The PDK used here is ASAP7 with modified .lib files: the timing, capacitance and power values were changed, while the .lef, .gds and wire RC files are unchanged. All results below are for the modified .lib, and differ from what the original PDK gives.

[src/rtl/mmio_controller.sv]
// MMIO controller: decodes processor loads/stores into RAM, button-flag and
// VGA-mailbox classes, with a uniform one-cycle read latency on q_dmem.
module mmio_controller #(
  parameter int unsigned DEPTH     = 4,
  parameter int unsigned OUT_ADDR  = 2000,
  parameter int unsigned STAT_ADDR = 2001,
  parameter int unsigned BTNL_ADDR = 3000,
  parameter int unsigned BTNR_ADDR = 4000,
  parameter int unsigned BTNU_ADDR = 5000,
  parameter int unsigned BTND_ADDR = 6000
) (
  input  logic        clock,
  input  logic        reset,
  input  logic        wren,
  input  logic [31:0] address_dmem,
  input  logic [31:0] data,
  output logic [31:0] q_dmem,
  input  logic [31:0] ram_dout,
  output logic        ram_wen,
  input  logic [3:0]  btn_in,
  output logic [31:0] vga_data,
  output logic        vga_valid,
  input  logic        vga_ready
);

  localparam int unsigned PW = (DEPTH > 1) ? $clog2(DEPTH) : 1;
  localparam int unsigned CW = $clog2(DEPTH + 1);
  localparam logic [CW-1:0] FULL_CNT = CW'(DEPTH);

  typedef enum logic [2:0] {
    CLS_RAM, CLS_OUT, CLS_STAT, CLS_BTNL, CLS_BTNR, CLS_BTNU, CLS_BTND
  } cls_e;

  cls_e          cls_c, cls_q;
  logic [31:0]   rd_d, rd_q;
  logic [3:0]    flag_d, flag_q, btn_prev_q, btn_clr_c;
  logic [PW-1:0] wr_ptr_d, wr_ptr_q, rd_ptr_d, rd_ptr_q;
  logic [CW-1:0] count_d, count_q;
  logic          ovf_d, ovf_q;
  logic [31:0]   mem_q [DEPTH];
  logic          load_c, push_c, pop_c, full_c, push_ok_c;

  // Full 32-bit address decode; anything unmatched belongs to RAM.
  always_comb begin
    cls_c = CLS_RAM;
    if (address_dmem == 32'(OUT_ADDR))       cls_c = CLS_OUT;
    else if (address_dmem == 32'(STAT_ADDR)) cls_c = CLS_STAT;
    else if (address_dmem == 32'(BTNL_ADDR)) cls_c = CLS_BTNL;
    else if (address_dmem == 32'(BTNR_ADDR)) cls_c = CLS_BTNR;
    else if (address_dmem == 32'(BTNU_ADDR)) cls_c = CLS_BTNU;
    else if (address_dmem == 32'(BTND_ADDR)) cls_c = CLS_BTND;
  end

  assign ram_wen   = wren & (cls_c == CLS_RAM);
  assign vga_valid = (count_q != '0);
  assign vga_data  = mem_q[rd_ptr_q];
  assign q_dmem    = (cls_q == CLS_RAM) ? ram_dout : rd_q;

  always_comb begin
    load_c    = ~wren;
    push_c    = wren & (cls_c == CLS_OUT);
    pop_c     = vga_valid & vga_ready;
    full_c    = (count_q == FULL_CNT);
    push_ok_c = push_c & (~full_c | pop_c);

    btn_clr_c = '0;
    if (load_c) begin
      case (cls_c)
        CLS_BTNL: btn_clr_c[0] = 1'b1;
        CLS_BTNR: btn_clr_c[1] = 1'b1;
        CLS_BTNU: btn_clr_c[2] = 1'b1;
        CLS_BTND: btn_clr_c[3] = 1'b1;
        default:  btn_clr_c    = '0;
      endcase
    end
    // A rising edge in the same cycle as a clearing load keeps the flag set.
    flag_d = (flag_q & ~btn_clr_c) | (btn_in & ~btn_prev_q);

    ovf_d = ovf_q;
    if (load_c && (cls_c == CLS_STAT)) ovf_d = 1'b0;
    if (push_c && full_c && !pop_c)    ovf_d = 1'b1;

    wr_ptr_d = wr_ptr_q + PW'(push_ok_c);
    rd_ptr_d = rd_ptr_q + PW'(pop_c);
    count_d  = count_q + CW'(push_ok_c) - CW'(pop_c);

    // Read words reflect state before the edge that captures them.
    rd_d = '0;
    case (cls_c)
      CLS_BTNL: rd_d = {31'b0, flag_q[0]};
      CLS_BTNR: rd_d = {31'b0, flag_q[1]};
      CLS_BTNU: rd_d = {31'b0, flag_q[2]};
      CLS_BTND: rd_d = {31'b0, flag_q[3]};
      CLS_STAT: rd_d = {22'b0, ovf_q, full_c, 8'(count_q)};
      default:  rd_d = '0;
    endcase
  end

  always_ff @(posedge clock or negedge reset) begin
    if (!reset) begin
      cls_q      <= CLS_RAM;
      rd_q       <= '0;
      flag_q     <= '0;
      btn_prev_q <= '0;
      wr_ptr_q   <= '0;
      rd_ptr_q   <= '0;
      count_q    <= '0;
      ovf_q      <= 1'b0;
    end else begin
      cls_q      <= cls_c;
      rd_q       <= rd_d;
      flag_q     <= flag_d;
      btn_prev_q <= btn_in;
      wr_ptr_q   <= wr_ptr_d;
      rd_ptr_q   <= rd_ptr_d;
      count_q    <= count_d;
      ovf_q      <= ovf_d;
    end
  end

  // Mailbox storage needs no reset; count gates its visibility.
  always_ff @(posedge clock) begin
    if (push_ok_c) mem_q[wr_ptr_q] <= data;
  end

endmodule

[config.mk]
export PLATFORM = asap7
export DESIGN_NAME = mmio_controller
export DESIGN_NICKNAME = d
export VERILOG_FILES = /design/src/rtl/mmio_controller.sv
export SDC_FILE = /design/constraint.sdc
export NUM_CORES = 1
export LEC_CHECK = 0
export ABC_AREA = 1
export BUFFER_PORTS_ARGS = -buffer_cell BUFx2_ASAP7_75t_R
export CELL_PAD_IN_SITES_DETAIL_PLACEMENT = 0
export CELL_PAD_IN_SITES_GLOBAL_PLACEMENT = 1
export CORE_ASPECT_RATIO = 1.25
export CORE_MARGIN = 0.5
export CORE_UTILIZATION = 45
export CORNER = TC
export CTS_CLUSTER_DIAMETER = 40
export DETAILED_ROUTE_END_ITERATION = 12
export HOLD_SLACK_MARGIN = 2.0
export PLACE_DENSITY = 0.92
export SYNTH_ARGS = -nofsm -noshare
export SYNTH_HDL_FRONTEND = slang
export SYNTH_SLANG_ARGS = --single-unit
export TC_NLDM_LIB_FILES = /design/modified/asap7sc7p5t_AO_RVT_TT_nldm_211120.lib /design/modified/asap7sc7p5t_INVBUF_RVT_TT_nldm_220122.lib /design/modified/asap7sc7p5t_OA_RVT_TT_nldm_211120.lib /design/modified/asap7sc7p5t_SIMPLE_RVT_TT_nldm_211120.lib /design/modified/asap7sc7p5t_SEQ_RVT_TT_nldm_220123.lib
[constraint.sdc]
# times in ps, capacitances in fF
create_clock -name clock -period 320 [get_ports clock]
set_input_delay 32 -clock clock [delete_from_list [all_inputs] [get_ports clock]]
set_output_delay 32 -clock clock [all_outputs]
set_load 0.5 [all_outputs]
[asap7_excerpts/config.mk]
# From asap7/config.mk (excerpt)
# A value set with ?= is a default, which the design's own settings replace.
export DONT_USE_CELLS          = *x1p*_ASAP7* *xp*_ASAP7*
export DONT_USE_CELLS          += SDF* ICG*
export PLACE_DENSITY ?= 0.60
export MIN_ROUTING_LAYER       ?= M2
export MIN_CLK_ROUTING_LAYER   ?= M4
export MAX_ROUTING_LAYER       ?= M7
[asap7_excerpts/tech.lef]
# From asap7/lef/asap7_tech_1x_201209.lef (excerpt)
LAYER M1
  TYPE ROUTING ;
  DIRECTION VERTICAL ;
  PITCH 0.036 ;
  WIDTH 0.018 ;
END M1
LAYER M2
  TYPE ROUTING ;
  DIRECTION HORIZONTAL ;
  WIDTH 0.018 ;
  PITCH 0.045 0.036 ;
END M2
LAYER M3
  TYPE ROUTING ;
  DIRECTION VERTICAL ;
  PITCH 0.036 ;
  WIDTH 0.018 ;
END M3
LAYER M4
  TYPE ROUTING ;
  DIRECTION HORIZONTAL ;
  PITCH 0.048 ;
  WIDTH 0.024 ;
END M4
LAYER M5
  TYPE ROUTING ;
  DIRECTION VERTICAL ;
  PITCH 0.048 ;
  WIDTH 0.024 ;
END M5
LAYER M6
  TYPE ROUTING ;
  DIRECTION HORIZONTAL ;
  PITCH 0.064 ;
  WIDTH 0.032 ;
END M6
LAYER M7
  TYPE ROUTING ;
  DIRECTION VERTICAL ;
  PITCH 0.064 ;
  WIDTH 0.032 ;
  TYPE ROUTING ;
  DIRECTION VERTICAL ;
END M7
# From asap7/lef/asap7sc7p5t_28_R_1x_220121a.lef (excerpt)
SITE asap7sc7p5t
  CLASS CORE ;
  SIZE 0.054 BY 0.270 ;
END asap7sc7p5t
[asap7_excerpts/setRC.tcl]
# From asap7/setRC.tcl (excerpt)
# Resistance in kohm and capacitance in fF, per um of wire. Final timing uses extracted values instead.
set_layer_rc -layer M2 -resistance 4.62311E-02 -capacitance 1.84542E-01
set_layer_rc -layer M3 -resistance 3.63251E-02 -capacitance 1.53955E-01
set_layer_rc -layer M4 -resistance 2.03083E-02 -capacitance 1.89434E-01
set_layer_rc -layer M5 -resistance 1.93005E-02 -capacitance 1.71593E-01
set_layer_rc -layer M6 -resistance 1.18619E-02 -capacitance 1.76146E-01
set_layer_rc -layer M7 -resistance 1.25311E-02 -capacitance 1.47030E-01
set_wire_rc -signal -resistance 3.23151E-02 -capacitance 1.73323E-01
set_wire_rc -clock -resistance 5.13971E-02 -capacitance 1.44549E-01
[asap7_excerpts/modified/cells.lib]
/* modified .lib: these are not the original PDK's values */
/* Excerpt of the modified library that the flow read. It holds, for a selection of cell families,
   the type with the most instances after synthesis of the first run. Some cells of the worst setup
   path after layout of the first run are included. Some of that path's arcs have their delay table,
   with only the index points near the path's slews and loads. Of an arc's conditions, only those
   that set its delay on the path are kept. Further tables are examples, with their first few index
   points only. All files have the units and conditions of the first. Other cells, attributes and
   tables are omitted. */
/* /design/modified/asap7sc7p5t_AO_RVT_TT_nldm_211120.lib (modified) */
library (asap7sc7p5t_AO_RVT_TT_nldm_211120) {
  delay_model : table_lookup;
  capacitive_load_unit (1,ff);
  leakage_power_unit : "1pW";
  time_unit : "1ps";
  voltage_unit : "1V";
  input_threshold_pct_fall : 50;
  input_threshold_pct_rise : 50;
  nom_voltage : 0.7;
  output_threshold_pct_fall : 50;
  output_threshold_pct_rise : 50;
  slew_lower_threshold_pct_fall : 10;
  slew_lower_threshold_pct_rise : 10;
  slew_upper_threshold_pct_fall : 90;
  slew_upper_threshold_pct_rise : 90;
  lu_table_template (delay_template_7x7_x1) {
    variable_1 : input_net_transition;
    variable_2 : total_output_net_capacitance;
  }
  cell (AO21x1_ASAP7_75t_R) {
    area : 0.08748;
    leakage_power () {
      value : 128.613;
    }
    pin (Y) {
      direction : output;
      function : "(A1 * A2) + (B)";
      max_capacitance : 46.08;
      timing () {
        related_pin : "B";
        timing_sense : positive_unate;
        timing_type : combinational;
        when : "(!A1 * A2)";
        cell_fall (delay_template_7x7_x1) {
          index_1 ("5, 10, 20");
          index_2 ("0.72, 1.44");
          values ( \
            "18.9371, 21.7137", \
            "20.0731, 22.85", \
            "22.4018, 25.1602" \
          );
        }
      }
    }
    pin (A1) {
      direction : input;
      capacitance : 0.594947;
    }
    pin (A2) {
      direction : input;
      capacitance : 0.609921;
    }
    pin (B) {
      direction : input;
      capacitance : 0.610689;
    }
  }
}
/* /design/modified/asap7sc7p5t_INVBUF_RVT_TT_nldm_220122.lib (modified) */
library (asap7sc7p5t_INVBUF_RVT_TT_nldm_211120) {
  lu_table_template (delay_template_7x7_x1) {
    variable_1 : input_net_transition;
    variable_2 : total_output_net_capacitance;
  }
  cell (BUFx2_ASAP7_75t_R) {
    area : 0.0729;
    leakage_power () {
      value : 264.666;
    }
    pin (Y) {
      direction : output;
      function : "A";
      max_capacitance : 92.16;
      timing () {
        related_pin : "A";
        timing_sense : positive_unate;
        timing_type : combinational;
        cell_rise (delay_template_7x7_x1) {
          index_1 ("5, 10, 20");
          index_2 ("1.44, 2.88");
          values ( \
            "13.5399, 16.1908", \
            "14.9612, 17.5564", \
            "17.5441, 20.1569" \
          );
        }
      }
    }
    pin (A) {
      direction : input;
      capacitance : 0.539622;
    }
  }
  cell (BUFx3_ASAP7_75t_R) {
    area : 0.08748;
    pin (Y) {
      direction : output;
      function : "A";
      max_capacitance : 92.16;
      timing () {
        related_pin : "A";
        timing_sense : positive_unate;
        timing_type : combinational;
        cell_fall (delay_template_7x7_x1) {
          index_1 ("20, 40, 80");
          index_2 ("11.52, 23.04");
          values ( \
            "27.2361, 37.2578", \
            "32.4811, 42.4083", \
            "39.7525, 49.7771" \
          );
        }
      }
    }
    pin (A) {
      direction : input;
      capacitance : 0.635886;
    }
  }
  cell (INVx1_ASAP7_75t_R) {
    area : 0.04374;
    leakage_power () {
      value : 57.8094;
    }
    pin (Y) {
      direction : output;
      function : "!A";
      max_capacitance : 46.08;
    }
    pin (A) {
      direction : input;
      capacitance : 0.508341;
    }
  }
  cell (INVx2_ASAP7_75t_R) {
    area : 0.05832;
    pin (Y) {
      direction : output;
      function : "!A";
      max_capacitance : 92.16;
      timing () {
        related_pin : "A";
        timing_sense : negative_unate;
        timing_type : combinational;
        cell_fall (delay_template_7x7_x1) {
          index_1 ("10, 20");
          index_2 ("11.52, 23.04");
          values ( \
            "20.5402, 36.5618", \
            "23.589, 39.6823" \
          );
        }
      }
    }
    pin (A) {
      direction : input;
      capacitance : 0.978104;
    }
  }
}
/* /design/modified/asap7sc7p5t_OA_RVT_TT_nldm_211120.lib (modified) */
library (asap7sc7p5t_OA_RVT_TT_nldm_211120) {
  lu_table_template (delay_template_7x7_x1) {
    variable_1 : input_net_transition;
    variable_2 : total_output_net_capacitance;
  }
  power_lut_template (power_template_7x7_x1) {
    variable_1 : input_transition_time;
    variable_2 : total_output_net_capacitance;
  }
  cell (OAI21x1_ASAP7_75t_R) {
    area : 0.11664;
    leakage_power () {
      value : 144.288;
    }
    pin (Y) {
      direction : output;
      function : "(!A1 * !A2) + (!B)";
      max_capacitance : 46.08;
      timing () {
        related_pin : "A1";
        timing_sense : negative_unate;
        timing_type : combinational;
        cell_rise (delay_template_7x7_x1) {
          index_1 ("5, 10, 20");
          index_2 ("0.72, 1.44");
          values ( \
            "6.71554, 8.56791", \
            "7.70159, 9.57255", \
            "9.74688, 11.7149" \
          );
        }
      }
      internal_power () {
        related_pin : "B";
        when : "(!A1 * A2)";
        rise_power (power_template_7x7_x1) {
          index_1 ("5, 10");
          index_2 ("0.72, 1.44, 2.88");
          values ( \
            "0.486223, 0.491445, 0.499836", \
            "0.47206, 0.481518, 0.484956" \
          );
        }
      }
    }
    pin (A1) {
      direction : input;
      capacitance : 1.00116;
    }
    pin (A2) {
      direction : input;
      capacitance : 0.857247;
    }
    pin (B) {
      direction : input;
      capacitance : 1.12562;
    }
  }
}
/* /design/modified/asap7sc7p5t_SIMPLE_RVT_TT_nldm_211120.lib (modified) */
library (asap7sc7p5t_SIMPLE_RVT_TT_nldm_211120) {
  lu_table_template (delay_template_7x7_x1) {
    variable_1 : input_net_transition;
    variable_2 : total_output_net_capacitance;
  }
  power_lut_template (power_template_7x7_x1) {
    variable_1 : input_transition_time;
    variable_2 : total_output_net_capacitance;
  }
  cell (AND2x2_ASAP7_75t_R) {
    area : 0.08748;
    leakage_power () {
      value : 161.769;
    }
    pin (Y) {
      direction : output;
      function : "(A * B)";
      max_capacitance : 92.16;
      timing () {
        related_pin : "A";
        timing_sense : positive_unate;
        timing_type : combinational;
        cell_rise (delay_template_7x7_x1) {
          index_1 ("5, 10, 20");
          index_2 ("1.44, 2.88, 5.76");
          values ( \
            "11.773, 13.9439, 17.7157", \
            "12.5068, 14.6712, 18.4575", \
            "13.9055, 16.0661, 19.8428" \
          );
        }
      }
    }
    pin (A) {
      direction : input;
      capacitance : 0.463993;
    }
    pin (B) {
      direction : input;
      capacitance : 0.505269;
    }
  }
  cell (FAx1_ASAP7_75t_R) {
    area : 0.20412;
    leakage_power () {
      value : 309.796;
    }
    pin (CON) {
      direction : output;
      function : "(!A * !B) + (!A * !CI) + (!B * !CI)";
      max_capacitance : 46.08;
      timing () {
        related_pin : "A";
        timing_sense : negative_unate;
        timing_type : combinational;
        cell_rise (delay_template_7x7_x1) {
          index_1 ("5, 10, 20");
          index_2 ("0.72, 1.44");
          values ( \
            "20.4008, 26.3852", \
            "22.1001, 28.1417", \
            "25.1408, 31.1748" \
          );
        }
      }
    }
    pin (SN) {
      direction : output;
      function : "(A * B * !CI) + (A * !B * CI) + (!A * B * CI) + (!A * !B * !CI)";
      max_capacitance : 46.08;
    }
    pin (A) {
      direction : input;
      capacitance : 1.93658;
    }
    pin (B) {
      direction : input;
      capacitance : 2.11651;
    }
    pin (CI) {
      direction : input;
      capacitance : 1.58413;
    }
  }
  cell (NAND2x1_ASAP7_75t_R) {
    area : 0.08748;
    pin (Y) {
      direction : output;
      function : "(!A) + (!B)";
      max_capacitance : 46.08;
      timing () {
        related_pin : "B";
        timing_sense : negative_unate;
        timing_type : combinational;
        cell_rise (delay_template_7x7_x1) {
          index_1 ("10, 20");
          index_2 ("0.72, 1.44");
          values ( \
            "6.80854, 8.82296", \
            "8.91663, 11.2425" \
          );
        }
      }
    }
    pin (A) {
      direction : input;
      capacitance : 0.960478;
    }
    pin (B) {
      direction : input;
      capacitance : 0.960621;
    }
  }
  cell (NAND3x1_ASAP7_75t_R) {
    area : 0.16038;
    leakage_power () {
      value : 164.95;
    }
    pin (Y) {
      direction : output;
      function : "(!A) + (!B) + (!C)";
      max_capacitance : 46.08;
      internal_power () {
        related_pin : "C";
        rise_power (power_template_7x7_x1) {
          index_1 ("5, 10");
          index_2 ("0.72, 1.44");
          values ( \
            "0.676653, 0.676586", \
            "0.663854, 0.667046" \
          );
        }
      }
    }
    pin (A) {
      direction : input;
      capacitance : 1.25477;
    }
    pin (B) {
      direction : input;
      capacitance : 1.22252;
    }
    pin (C) {
      direction : input;
      capacitance : 1.17176;
    }
  }
  cell (NOR2x1_ASAP7_75t_R) {
    area : 0.08748;
    leakage_power () {
      value : 153.457;
    }
    pin (Y) {
      direction : output;
      function : "(!A * !B)";
      max_capacitance : 46.08;
      timing () {
        related_pin : "A";
        timing_sense : negative_unate;
        timing_type : combinational;
        cell_rise (delay_template_7x7_x1) {
          index_1 ("5, 10");
          index_2 ("0.72, 1.44, 2.88");
          values ( \
            "9.11622, 11.872, 17.301", \
            "10.5931, 13.3707, 18.8279" \
          );
        }
      }
    }
    pin (A) {
      direction : input;
      capacitance : 0.801088;
    }
    pin (B) {
      direction : input;
      capacitance : 0.813744;
    }
  }
  cell (OR2x2_ASAP7_75t_R) {
    area : 0.08748;
    leakage_power () {
      value : 261.324;
    }
    pin (Y) {
      direction : output;
      function : "(A) + (B)";
      max_capacitance : 92.16;
      timing () {
        related_pin : "A";
        timing_sense : positive_unate;
        timing_type : combinational;
        cell_rise (delay_template_7x7_x1) {
          index_1 ("5, 10");
          index_2 ("1.44, 2.88, 5.76");
          values ( \
            "15.5128, 18.3414, 23.4015", \
            "16.9919, 19.8339, 24.8963" \
          );
        }
      }
    }
    pin (A) {
      direction : input;
      capacitance : 0.420575;
    }
    pin (B) {
      direction : input;
      capacitance : 0.432234;
    }
  }
  cell (TIEHIx1_ASAP7_75t_R) {
    area : 0.04374;
    leakage_power () {
      value : 1.4117;
    }
    pin (H) {
      direction : output;
      function : "1";
    }
  }
  cell (XOR2x2_ASAP7_75t_R) {
    area : 0.16038;
    leakage_power () {
      value : 363.728;
    }
    pin (Y) {
      direction : output;
      function : "(A * !B) + (!A * B)";
      max_capacitance : 92.16;
      timing () {
        related_pin : "A";
        timing_sense : positive_unate;
        timing_type : combinational;
        when : "!B";
        cell_rise (delay_template_7x7_x1) {
          index_1 ("5, 10");
          index_2 ("1.44, 2.88, 5.76");
          values ( \
            "20.6056, 24.1002, 30.0894", \
            "21.6847, 25.1769, 31.166" \
          );
        }
      }
    }
    pin (A) {
      direction : input;
      capacitance : 0.801128;
    }
    pin (B) {
      direction : input;
      capacitance : 0.845667;
    }
  }
}
/* /design/modified/asap7sc7p5t_SEQ_RVT_TT_nldm_220123.lib (modified) */
library (asap7sc7p5t_SEQ_RVT_TT_nldm_220123) {
  lu_table_template (delay_template_7x7) {
    variable_1 : input_net_transition;
    variable_2 : total_output_net_capacitance;
  }
  power_lut_template (passive_power_template_7x1) {
    variable_1 : input_transition_time;
  }
  cell (DFFASRHQNx1_ASAP7_75t_R) {
    area : 0.37908;
    pin (QN) {
      direction : output;
      function : "IQN";
      max_capacitance : 46.08;
      timing () {
        related_pin : "CLK";
        timing_sense : non_unate;
        timing_type : rising_edge;
        cell_rise (delay_template_7x7) {
          index_1 ("10, 20, 40");
          index_2 ("1.44, 2.88, 5.76");
          values ( \
            "39.573, 45.3767, 54.9701", \
            "41.8664, 47.6639, 57.254", \
            "45.6494, 51.4542, 61.0471" \
          );
        }
      }
    }
    pin (CLK) {
      direction : input;
      capacitance : 0.398093;
    }
    pin (D) {
      direction : input;
      capacitance : 0.483044;
    }
    pin (RESETN) {
      direction : input;
      capacitance : 0.636219;
    }
    pin (SETN) {
      direction : input;
      capacitance : 0.928327;
    }
    ff (IQN,IQNN) {
      clear : "!SETN";
      clocked_on : "CLK";
      next_state : "!D";
      preset : "!RESETN";
    }
  }
  cell (DFFHQNx1_ASAP7_75t_R) {
    area : 0.2916;
    leakage_power () {
      value : 376.769;
    }
    pin (QN) {
      direction : output;
      function : "IQN";
      max_capacitance : 46.08;
    }
    pin (CLK) {
      direction : input;
      capacitance : 0.408273;
      internal_power () {
        when : "(!D * !QN)";
        fall_power (passive_power_template_7x1) {
          index_1 ("5, 10, 20");
          values ( \
            "0.556622, 0.553293, 0.547571" \
          );
        }
      }
    }
    pin (D) {
      direction : input;
      capacitance : 0.480587;
    }
    ff (IQN,IQNN) {
      clocked_on : "CLK";
      next_state : "!D";
    }
  }
}
# results with the modified .lib
---- Word-level counts from Yosys, hierarchy flattened ----
Memory sizes are Yosys's and may differ from the RTL's.
Cells that the tools add are included.
cells by class
  add/sub/neg operators ................... 4
  equality and inequality tests ........... 13
  multiplexer cells ....................... 17
  bitwise logic cells ..................... 12
  reduce and logical (&&, ||, !) cells .... 8
operators with widths
  kind                  count
  $eq 32x11->1 const B  2
  $eq 32x12->1 const B  2
  $eq 32x13->1 const B  2
  $pmux 10 s5           1
  $mux 32               1
  $mux 3                6
  $eq 3x3->1 const B    4
  $and 4x4->4           2
  $mux 1                8
  $not 4->4             2
  $eq 3x2->1 const B    2
  $logic_not 3->1       2
  $add 2x1->2           2
  $and 1x1->1           4
  $mux 4                1
  $or 4x4->4            1
  $add 3x1->3           1
  $eq 3x1->1 const B    1
  $logic_and 1x1->1     3
  $reduce_bool 3->1     1
  $sub 3x1->3           1
  $not 1->1             2
  $reduce_bool 2->1     1
  $logic_not 1->1       1
  $or 1x1->1            1
word-level totals
  register bits after elaboration ......... 51
  memory bits (writable) .................. 128
  input bits .............................. 104
  output and inout port bits .............. 66
  logic and storage cells ................. 63
  memories ................................ 1
memories
  memory  words  bits a word  rd ports  clocked after memory_dff  wr ports  line  source
  mem_q   4      32           1         0                         1         40    logic [31:0] mem_q [DEPTH];

---- Longest topological paths before layout ----
Gate-level depths: netlist of the first run.
  word-level depth ........................ 13
  gate-level depth with buffers ........... 13
  depth with buffers taken out ............ 12

---- Worst setup path after synthesis of the first run ----
No wires, ideal clock.
  path type ............................... reg-to-reg
  start point ............................. reg count_q[1]
  end point ............................... reg count_q[2]
  library setup time ...................... 12.8 ps
  arrival time ............................ 242.6 ps
  data required time ...................... 307.2 ps
  path slack .............................. 64.6 ps
  stages on the path, launching flop included .. 11
  path buffers ............................ 1
  clock period less this slack ............ 255.4 ps
  path through ............................ DFFASRHQNx1 > AND2x2 > INVx1 > OR3x1 > BUFx2 > AND4x1 > XOR2x2 > OR2x2 > INVx1 > FAx1 > XOR2x2
on the way
  longest elaborated chain between the ends .. 6
  elaborated cells on any way between the ends .. 8
  those cells by class .................... add/sub (2); eq/ne (1); bitwise (4); reduce/logical (1)
ends and longest elaborated chain
  what                                                    line    source
  start, declared                                         38      logic [CW-1:0] count_d, count_q;
  start signal, assigned                                  116     count_q <= count_d;
  $reduce_bool 3->1 / $eq 3x3->1 (equally long branches)  55, 63
  $and 1x1->1 / $not 1->1 (equally long branches)         62, 64
  $or 1x1->1                                              64      push_ok_c = push_c & (~full_c | pop_c);
  $and 1x1->1                                             64
  $add 3x1->3                                             85      count_d = count_q + CW'(push_ok_c) - CW'(pop_c);
  $sub 3x1->3 (*)                                         85
  net count_d[2]                                          38
Mark *: on every way through the listed nets, which the timed path passes. The rest lies on a longest branch.
A chain may end at the register's enable or synchronous reset.

---- Worst setup path after layout of the first run ----
  start point ............................. reg rd_ptr_q[0]
  end point ............................... out vga_data[5]
on the way
  longest elaborated chain between the ends .. 1
ends and longest elaborated chain
  what                    line  source
  start, declared         37    logic [PW-1:0] wr_ptr_d, wr_ptr_q, rd_ptr_d, rd_ptr_q;
  start signal, assigned  115   rd_ptr_q <= rd_ptr_d;
  $mem_v2 4x32            -
  end, declared           21    output logic [31:0] vga_data,
No other way between the ends.

---- The excerpt's cells in the synthesized netlist of the first run ----
cells by type
  cell type         count  area of all instances (um2)
  INVx1             153    6.692
  NAND3x1           131    21.010
  OAI21x1           131    15.280
  AO21x1            130    11.372
  DFFHQNx1          128    37.325
  NAND2x1           65     5.686
  BUFx2             54     3.937
  AND2x2            45     3.937
  DFFASRHQNx1       24     9.098
  NOR2x1            23     2.012
  XOR2x2            8      1.283
  OR2x2             2      0.175
  FAx1              1      0.204
  BUFx3             1      0.087
  TIEHIx1           1      0.044
  other types (14)  186    26.069
  all cells         1,083  144.211

---- Slew, load and delay along the final worst setup path of the first run ----
Loads are pin plus wire capacitance. Wire resistance can move a delay away from a plain table lookup.
launch
  path type ............................... reg-to-output
  clock arrival at the launching flip-flop .. 64.6 ps
arcs
  cell type    timing arc  edges       input wire delay (ps)  input transition (ps)  load (fF)  arc delay (ps)  arrival at the output (ps)
  DFFASRHQNx1  CLK->QN     rise->rise  0.0                    11.6                   1.68       40.9            105.5
  INVx2        A->Y        rise->fall  0.1                    19.5                   16.08      27.0            132.6
  BUFx3        A->Y        fall->fall  5.6                    56.2                   19.88      38.9            177.2
  AO21x1       A1->Y       fall->fall  6.6                    48.2                   0.84       29.1            212.9
  AO21x1       B->Y        fall->fall  0.1                    10.7                   1.11       21.7            234.7
  NAND2x1      B->Y        fall->rise  0.1                    13.5                   1.41       9.5             244.3
  BUFx2        A->Y        rise->rise  0.3                    13.0                   0.56       14.1            258.7
end of the path
  arrival time ............................ 258.8 ps
  data required time ...................... 288.0 ps
  path slack .............................. 29.2 ps

# results with the modified .lib
==> summary.md, run 1 <==
| Metric | Value |
|---|---|
| Critical path type | flop to output pin |
| Drt initial violations | 140 |
| Die area | roughly 360 um^2 |
| Commonest cells after routing, fill and taps aside | 220 x BUFx2, 153 x INVx1, 131 x OAI21x1, 131 x NAND3x1, 130 x AO21x1 |
| Max_cap viols | 0 |
| Critical-path top delay cell | DFFASRHQNx1 |
| Yosys warns | 1 |
| DRT Wirelength | 2610 um |
| CTS Root Cell | BUFx4 |
| Synth top area cells | DFFHQNx1 26%, NAND3x1 15%, NAND2x2 12%, OAI21x1 11%, AO21x1 7.9% |
| Via Count | 9,487 |
| Status | completed |
| Max-slew headroom | ~37% |
| Fill count | 1,612 |
| Final Slew Violations | 0 |
| Total GRT Usage | approximately a tenth |
| CP Max Fanout | 25 |
| Mapped Cells | around 1,100 |
| Pre-CTS WS | about 53 ps |
| Synthesized area | 144 um^2 |
| Top cell type's share of synthesized area | around a quarter |
| Largest net degree at the start of global routing | approximately 130 |
| Buffers & Inverters on Critical Path | 3 |
| Final setup margin | about 29 ps |
| Kind of end point of the critical path | output pin |
| Max Clock Skew | just over 4 ps |
| Post-DP HPWL | 1730 um |
| H-tree depth | 4 |
| First-pass GRT wire length | between 4000 and 5000 um |
| Die Width | 17.0 um |
| CTS clk-pin slew, worst paths | around 12 ps |
| Clock Tree Buf Depth | 2 |
| RSZ-0062 raised after global routing | false |
| Crit path max-delay family | buffers and inverters |
| Clk sinks | roughly 150 |
| CP Data Arrival Time | ~260 ps |
| Port Buf Inserts | 169 |
| Leak pwr | between 0.2 and 0.25 uW |
| GP Congestion | around 0.57 |
| Detail Route Antenna Nets | 0 |
| Worst-path cell chain | INVx2, BUFx3, AO21x1, AO21x1, NAND2x1, BUFx2 |
| Drt via density | 6.58 |
| Power Dens Cells | about 12,000 nW/um^2 |
| Post-Route Setup TNS | 0 ps |
| Die height | roughly 21 um |
| Post-synthesis sequential area ratio | approximately a third |
| Worst path required time | 288 ps |
| Drc violations | 0 |
| Area leader, netlist | DFFHQNx1 |
| # setup viols final | 0 |
| Initial Util | 45.9% |
| Drt wl/cell | around 1.8 um |
| Avg Inst Size Synth | around 0.13 um^2 |
| Yosys reg bits | 152 |
| Vias in the first global route | around 9,400 |
| Nets | roughly 1,400 |
| Io pins | 170 |
| Max incr delay on CP | 41 ps |
| Clock latency at the later pin of the worst-skew pair | around 65 ps |
| Period utilization | 90.9% |
| Post-synthesis cell type count | 29 |
| CTS tree | built |
| DR pass1 iterations | 4 |
| Hold Path Class | primary input to flop |
| Commonest non-fill, non-tap cell in the layout | BUFx2 |
| Most Frequent Cell on Critical Path | AO21x1 |
| Crit path time final | 291 ps |
| Hold Fails Final Rpt | 0 |
| Max Clock Freq | 3440 MHz |
| TritonCTS Buffers | 17 |
| Startpoint types | flop |
| P&R area growth vs syn | 15.0% |
| Placeable Area | approximately 310 um^2 |
| Transition time of the tightest slew-check pin | 201 ps |
| Ant. Diodes | 0 |
| Fraction of final layout cells with drive strength greater than 1 | between 30% and 40% |
| Grt ovf | 0 |
| Std cell rows | between 70 and 80 |
| Asr flop ratio synth | between 10% and 20% |
| Peak VDD IR | 5.30 mV |
| Post-synth top flop | DFFHQNx1 |
==> synthesized netlist by cell type (6+ instances only) <==
| library cell | instances |
|---|---|
| AND2x2 | 45 |
| AND3x1 | 8 |
| AND4x1 | 9 |
| AO21x1 | 130 |
| BUFx2 | 54 |
| BUFx4f | 6 |
| BUFx6f | 20 |
| DFFASRHQNx1 | 24 |
| DFFHQNx1 | 128 |
| INVx1 | 153 |
| NAND2x1 | 65 |
| NAND2x2 | 122 |
| NAND3x1 | 131 |
| NOR2x1 | 23 |
| OAI21x1 | 131 |
| XOR2x2 | 8 |
==> path summary, 6_finish.rpt <==
kind / start / end / slack, ps / cells after the start
worst min-delay path: data[19] / mem_q[1][19] / 5 / 4
worst max-delay path: rd_ptr_q[0] / vga_data[5] / 29 / 6
worst max register to register: count_q[1] / count_q[2] / 78 / 9
max in group asynchronous: reset / wr_ptr_q[1] / 278 / 4
worst min register to register: ovf_q / ovf_q / 39 / 1
min in group asynchronous: reset / btn_prev_q[3] / 16 / 4
==> per-layer routing <==
layer | vias up | share of wire, % | track usage (%) | wire [um]
M1 | 3835 | - | - | -
M2 | 5111 | 35 | 19.7 | 911
M3 | 416 | 54 | 20.5 | 1420
M4 | 125 | 7.7 | 2.42 | 200
M5 | 0 | 3.2 | 2.63 | 84
M6 | 0 | 0 | 0 | 0
M7 | - | 0 | 0 | 0
==> kinds of logic after synthesis <==
group,Yosys count,share of synthesized area (%)
other cells,1,0.0303
simple gates,416,37.5
compound gates,271,19.3
fa+ha+maj,1,0.142
xor+xnor,8,0.890
flops,152,32.2
buf+inv,234,9.94
==> sequential cells by signal (all words and copies together) (netlist names), 2 cells and up <==
name / flops
btn_prev_q: 4
cls_q: 3
count_q: 3
flag_q: 4
mem_q: 128
rd_ptr_q: 2
rd_q: 5
wr_ptr_q: 2
==> per-stage QoR <==
step	total power [uW]	cell area, um^2	util [%]	hold WS [ps]	instances
floorplan	1050	145	-	17.6	1106
global placement	1280	157	50.0	38.1	1360
detailed placement	1290	157	50.0	38.3	1360
CTS	1940	166	52.7	2.24	1439
global route	1990	166	52.8	2.28	1442
finish	1920	166	52.8	5.37	1442
==> worst register-to-register path: stages, from the launching register on <==
cell,delay [ps]
DFFASRHQNx1,52
AND2x2,20
INVx1,6
OR3x1,14
AND4x1,23
XOR2x2,27
OR2x2,19
INVx1,12
FAx1,23
XOR2x2,35
==> report_power, final <==
part | total [uW] | leakage, uW | switching [uW] | internal (uW)
clock | 643 | 0.0132 | 208 | 435
combinational | 721 | 0.151 | 312 | 408
sequential | 556 | 0.0525 | 10.9 | 545
total | 1920 | 0.217 | 531 | 1390
==> cell type report <==
| type | instances | area [um^2] | area share, % |
|---|---|---|---|
| Clock inverter | 10 | 0.991 | 0.598 |
| Multi-Input combinational cell | 696 | 83.4 | 50.3 |
| Timing Repair Buffer | 239 | 18.6 | 11.2 |
| Clock buffer | 22 | 4.26 | 2.57 |
| Tie cell | 24 | 1.05 | 0.633 |
| Sequential cell | 152 | 46.4 | 28.0 |
| Tap cell | 146 | 4.26 | 2.57 |
| Inverter | 153 | 6.75 | 4.07 |
==> repair_timing <==
action	in CTS	in global routing
hold endpoints to repair	161	8
resized for setup	0	0
hold buffers	47	3
setup buffers	0	0
No activity file was read; power rests on OpenSTA's default activity.
==> run 2: changes to the inputs <==
--- a/config.mk
+++ b/config.mk
@@ -17,6 +17,7 @@
 export DETAILED_ROUTE_END_ITERATION = 12
 export HOLD_SLACK_MARGIN = 2.0
 export PLACE_DENSITY = 0.92
+export REMOVE_ABC_BUFFERS = 1
 export SYNTH_ARGS = -nofsm -noshare
 export SYNTH_HDL_FRONTEND = slang
 export SYNTH_SLANG_ARGS = --single-unit
# results with the modified .lib
==> run 2 against run 1 <==
Total power is 5.9% higher. Worst setup slack lost 4.8 ps. Largest cell class unchanged. First-iteration DRC count rose by 46%. Largest power group is now clock. Routed wire length is 0.84% lower. Maximum frequency down 1.6%. Final cell count decreased by 0.14%. Clock skew up 0.65 ps. Sequential power about the same.
==> summary.md, run 2 (synthesis gave the netlist of run 1 again) <==
| Metric | Value |
|---|---|
| Status | completed |
| Grt ovf | 0 (unchanged) |
| Initial Util | 45.9% (unchanged) |
| Kind of end point of the critical path | output pin |
| Critical-path top delay cell | BUFx3 |
| Nets | 1,386 (-0.14%) |
| Period utilization | 92.4% (+1.5 points) |
| Drt wl/cell | 1.80 um (-0.70%) |
| CTS Root Cell | BUFx4 |
| TritonCTS Buffers | 17 (unchanged) |
| # setup viols final | 0 (unchanged) |
| Max reg flops | 128 (unchanged) |
| Die Width | 17.0 um (unchanged) |
| CP Max Fanout | 65 (+160%) |
| R2r startpoint | count_q[1] |
| Max incr delay on CP | 50 ps (+10 ps) |
| DRT Wirelength | 2590 um (-0.84%) |
| Largest net degree at the start of global routing | 129 (unchanged) |
| Leak pwr | 0.220 uW (+1.6%) |
| Die height | 21.0 um (unchanged) |
| Max Clock Skew | 4.76 ps (+0.651 ps) |
| Total GRT Usage | 9.15% (-0.22 points) |
| DR pass1 iterations | 6 (+2) |
| Port Buf Inserts | 169 (unchanged) |
| Critical path type | flop to output pin |
| R2R setup slack | 76 ps (-2 ps) |
| Largest Register | mem_q |
| H-tree depth | 4 (unchanged) |
| Crit path max-delay family | buffers and inverters |
| GRT Max-Usage Layer | M3 |
| RSZ-0062 raised after global routing | false |
| Peak VDD IR | 5.03 mV (-5.1%) |
| Min-delay src | wren |
| Clock Tree Buf Depth | 2 (unchanged) |
| Via Count | 9,423 (-0.67%) |
| Final setup margin | 24.4 ps (-4.84 ps) |
| CTS tree | built |
| Total power | 2030 uW (+5.9%) |
| Setup Fix Bufs, Post-CTS | 0 (unchanged) |
| Fraction of final layout cells with drive strength greater than 1 | 35.6% (+0.055 points) |
| Hold EP | ovf_q |
| WHS Path Cells | 4 (unchanged) |
| M4 usage in global routing | 2.23% (-0.19 points) |
| Die area | 357 um^2 (unchanged) |
| Std cell rows | 73 (unchanged) |
| Placeable Area | 314 um^2 (unchanged) |
| Io pins | 170 (unchanged) |
| Commonest non-fill, non-tap cell in the layout | BUFx2 |
| Ant. Diodes | 0 (unchanged) |
| GRT M3 Usage | 20.0% (-0.54 points) |
| Drc violations | 0 (unchanged) |
| Util after Layout | 53.1% (+0.34 points) |
| Max_cap viols | 0 (unchanged) |
| Drt via density | 6.54 (-0.54%) |
| Hold Fails Final Rpt | 0 (unchanged) |
| Transition time of the tightest slew-check pin | 277 ps (+75.5 ps) |
| Worst path required time | 288 ps (about the same) |
| Fill count | 1,556 (-3.5%) |
| Detail Route Antenna Nets | 0 (unchanged) |
| GP Congestion | 0.546 (-4.2%) |
| Largest registers | mem_q x128, rd_q x5 |
| Buffers & Inverters on Critical Path | 2 (-1) |
| Pre-CTS WS | 48.9 ps (-3.61 ps) |
| Clock latency at the later pin of the worst-skew pair | 66 ps (about the same) |
| Cells on worst reg2reg path | 9 (unchanged) |
| Worst-path cell chain | BUFx3, AO21x1, AO21x1, NAND2x1, BUFx2 |
| Most Frequent Cell on Critical Path | AO21x1 |
| M2 global-route usage | 19.6% (-0.16 points) |
| Power Dens Cells | 12,200 nW/um^2 (+5.2%) |
| Final Slew Violations | 0 (unchanged) |
| CTS clk-pin slew, worst paths | 11 ps (about the same) |
| FF-to-FF End | count_q[2] |
| Commonest cells after routing, fill and taps aside | 218 x BUFx2, 151 x INVx1, 131 x OAI21x1, 131 x NAND3x1, 130 x AO21x1 |
| Vias in the first global route | 9,406 (-0.38%) |
| Crit path time final | 296 ps (+4.84 ps) |
| Max Clock Freq | 3380 MHz (-1.6%) |
| First-pass GRT wire length | 4290 um (-1.4%) |
| P&R area growth vs syn | 15.7% |
| CP Data Arrival Time | 264 ps (+5 ps) |
| Clk sinks | 152 (unchanged) |
| Drt initial violations | 205 (+46%) |
| Post-DP HPWL | 1710 um (-0.93%) |
| Startpoint types | flop |
| Max-slew headroom | 13.5% (-24 points) |
| Hold Path Class | primary input to flop |
-- run 2: how the worst max path moves through the flow --
stage,cells after the start,to,slack (ps),startpoint
6_report,5,vga_data[9],24,rd_ptr_q[0]
5_1_grt,5,vga_data[9],15,rd_ptr_q[0]
4_1_cts,5,vga_data[0],29,rd_ptr_q[0]
3_5_place_dp,13,mem_q[2][25],49,address_dmem[11]
3_3_place_gp,13,mem_q[2][23],53,address_dmem[11]
2_1_floorplan,2,wr_ptr_q[1],-1053,wr_ptr_q[1]
-- run 2: per-stage QoR --
| step | hold slack (ps) | area [um^2] | cells | TNS, ps |
|---|---|---|---|---|
| 6_report | 5.50 | 167 | 1440 | 0 |
| 5_1_grt | 2.67 | 167 | 1440 | 0 |
| 4_1_cts | 3.00 | 167 | 1440 | 0 |
| 3_5_place_dp | 38.0 | 157 | 1359 | 0 |
| 3_3_place_gp | 38.1 | 157 | 1359 | 0 |
| 2_1_floorplan | 17.6 | 138 | 1025 | -134734 |
-- run 2: what timing repair did --
action | CTS | global route
hold buffers | 49 | 0
gates resized for setup | 0 | 0
hold endpoints to repair | 163 | 0
-- run 2: cell type report --
cell class / count / area [um^2] / area share, %
Tap cell: 146 / 4.26 / 2.55
Clock buffer: 26 / 5.38 / 3.22
Multi-Input combinational cell: 696 / 83.4 / 50.0
Inverter: 153 / 6.75 / 4.05
Sequential cell: 152 / 46.4 / 27.8
Tie cell: 24 / 1.05 / 0.629
Clock inverter: 6 / 0.977 / 0.585
Timing Repair Buffer: 237 / 18.6 / 11.1
-- run 2: worst register-to-register path, delay by kind of cell, from the launching register on --
kind	cells	stage delay, ps
AND/OR/NAND/NOR	4	76
XOR/XNOR	2	63
flip-flops	1	52
adder cells (fa/ha/maj)	1	23
buffers and inverters	2	18
-- run 2: routing by layer --
layer / share of wire [%] / routed length (um) / vias to the layer above
M7: 0 / 0 / -
M6: 0 / 0 / 0
M1: - / - / 3831
M2: 36 / 924 / 5052
M5: 3.3 / 85 / 0
M4: 7.3 / 189 / 120
M3: 54 / 1390 / 420
-- run 2: power breakdown --
group          internal [uW]  total [uW]  switching [uW]  leakage, uW
combinational            409         721             312        0.151
clock                    542         756             214       0.0165
sequential               545         556            10.9       0.0525
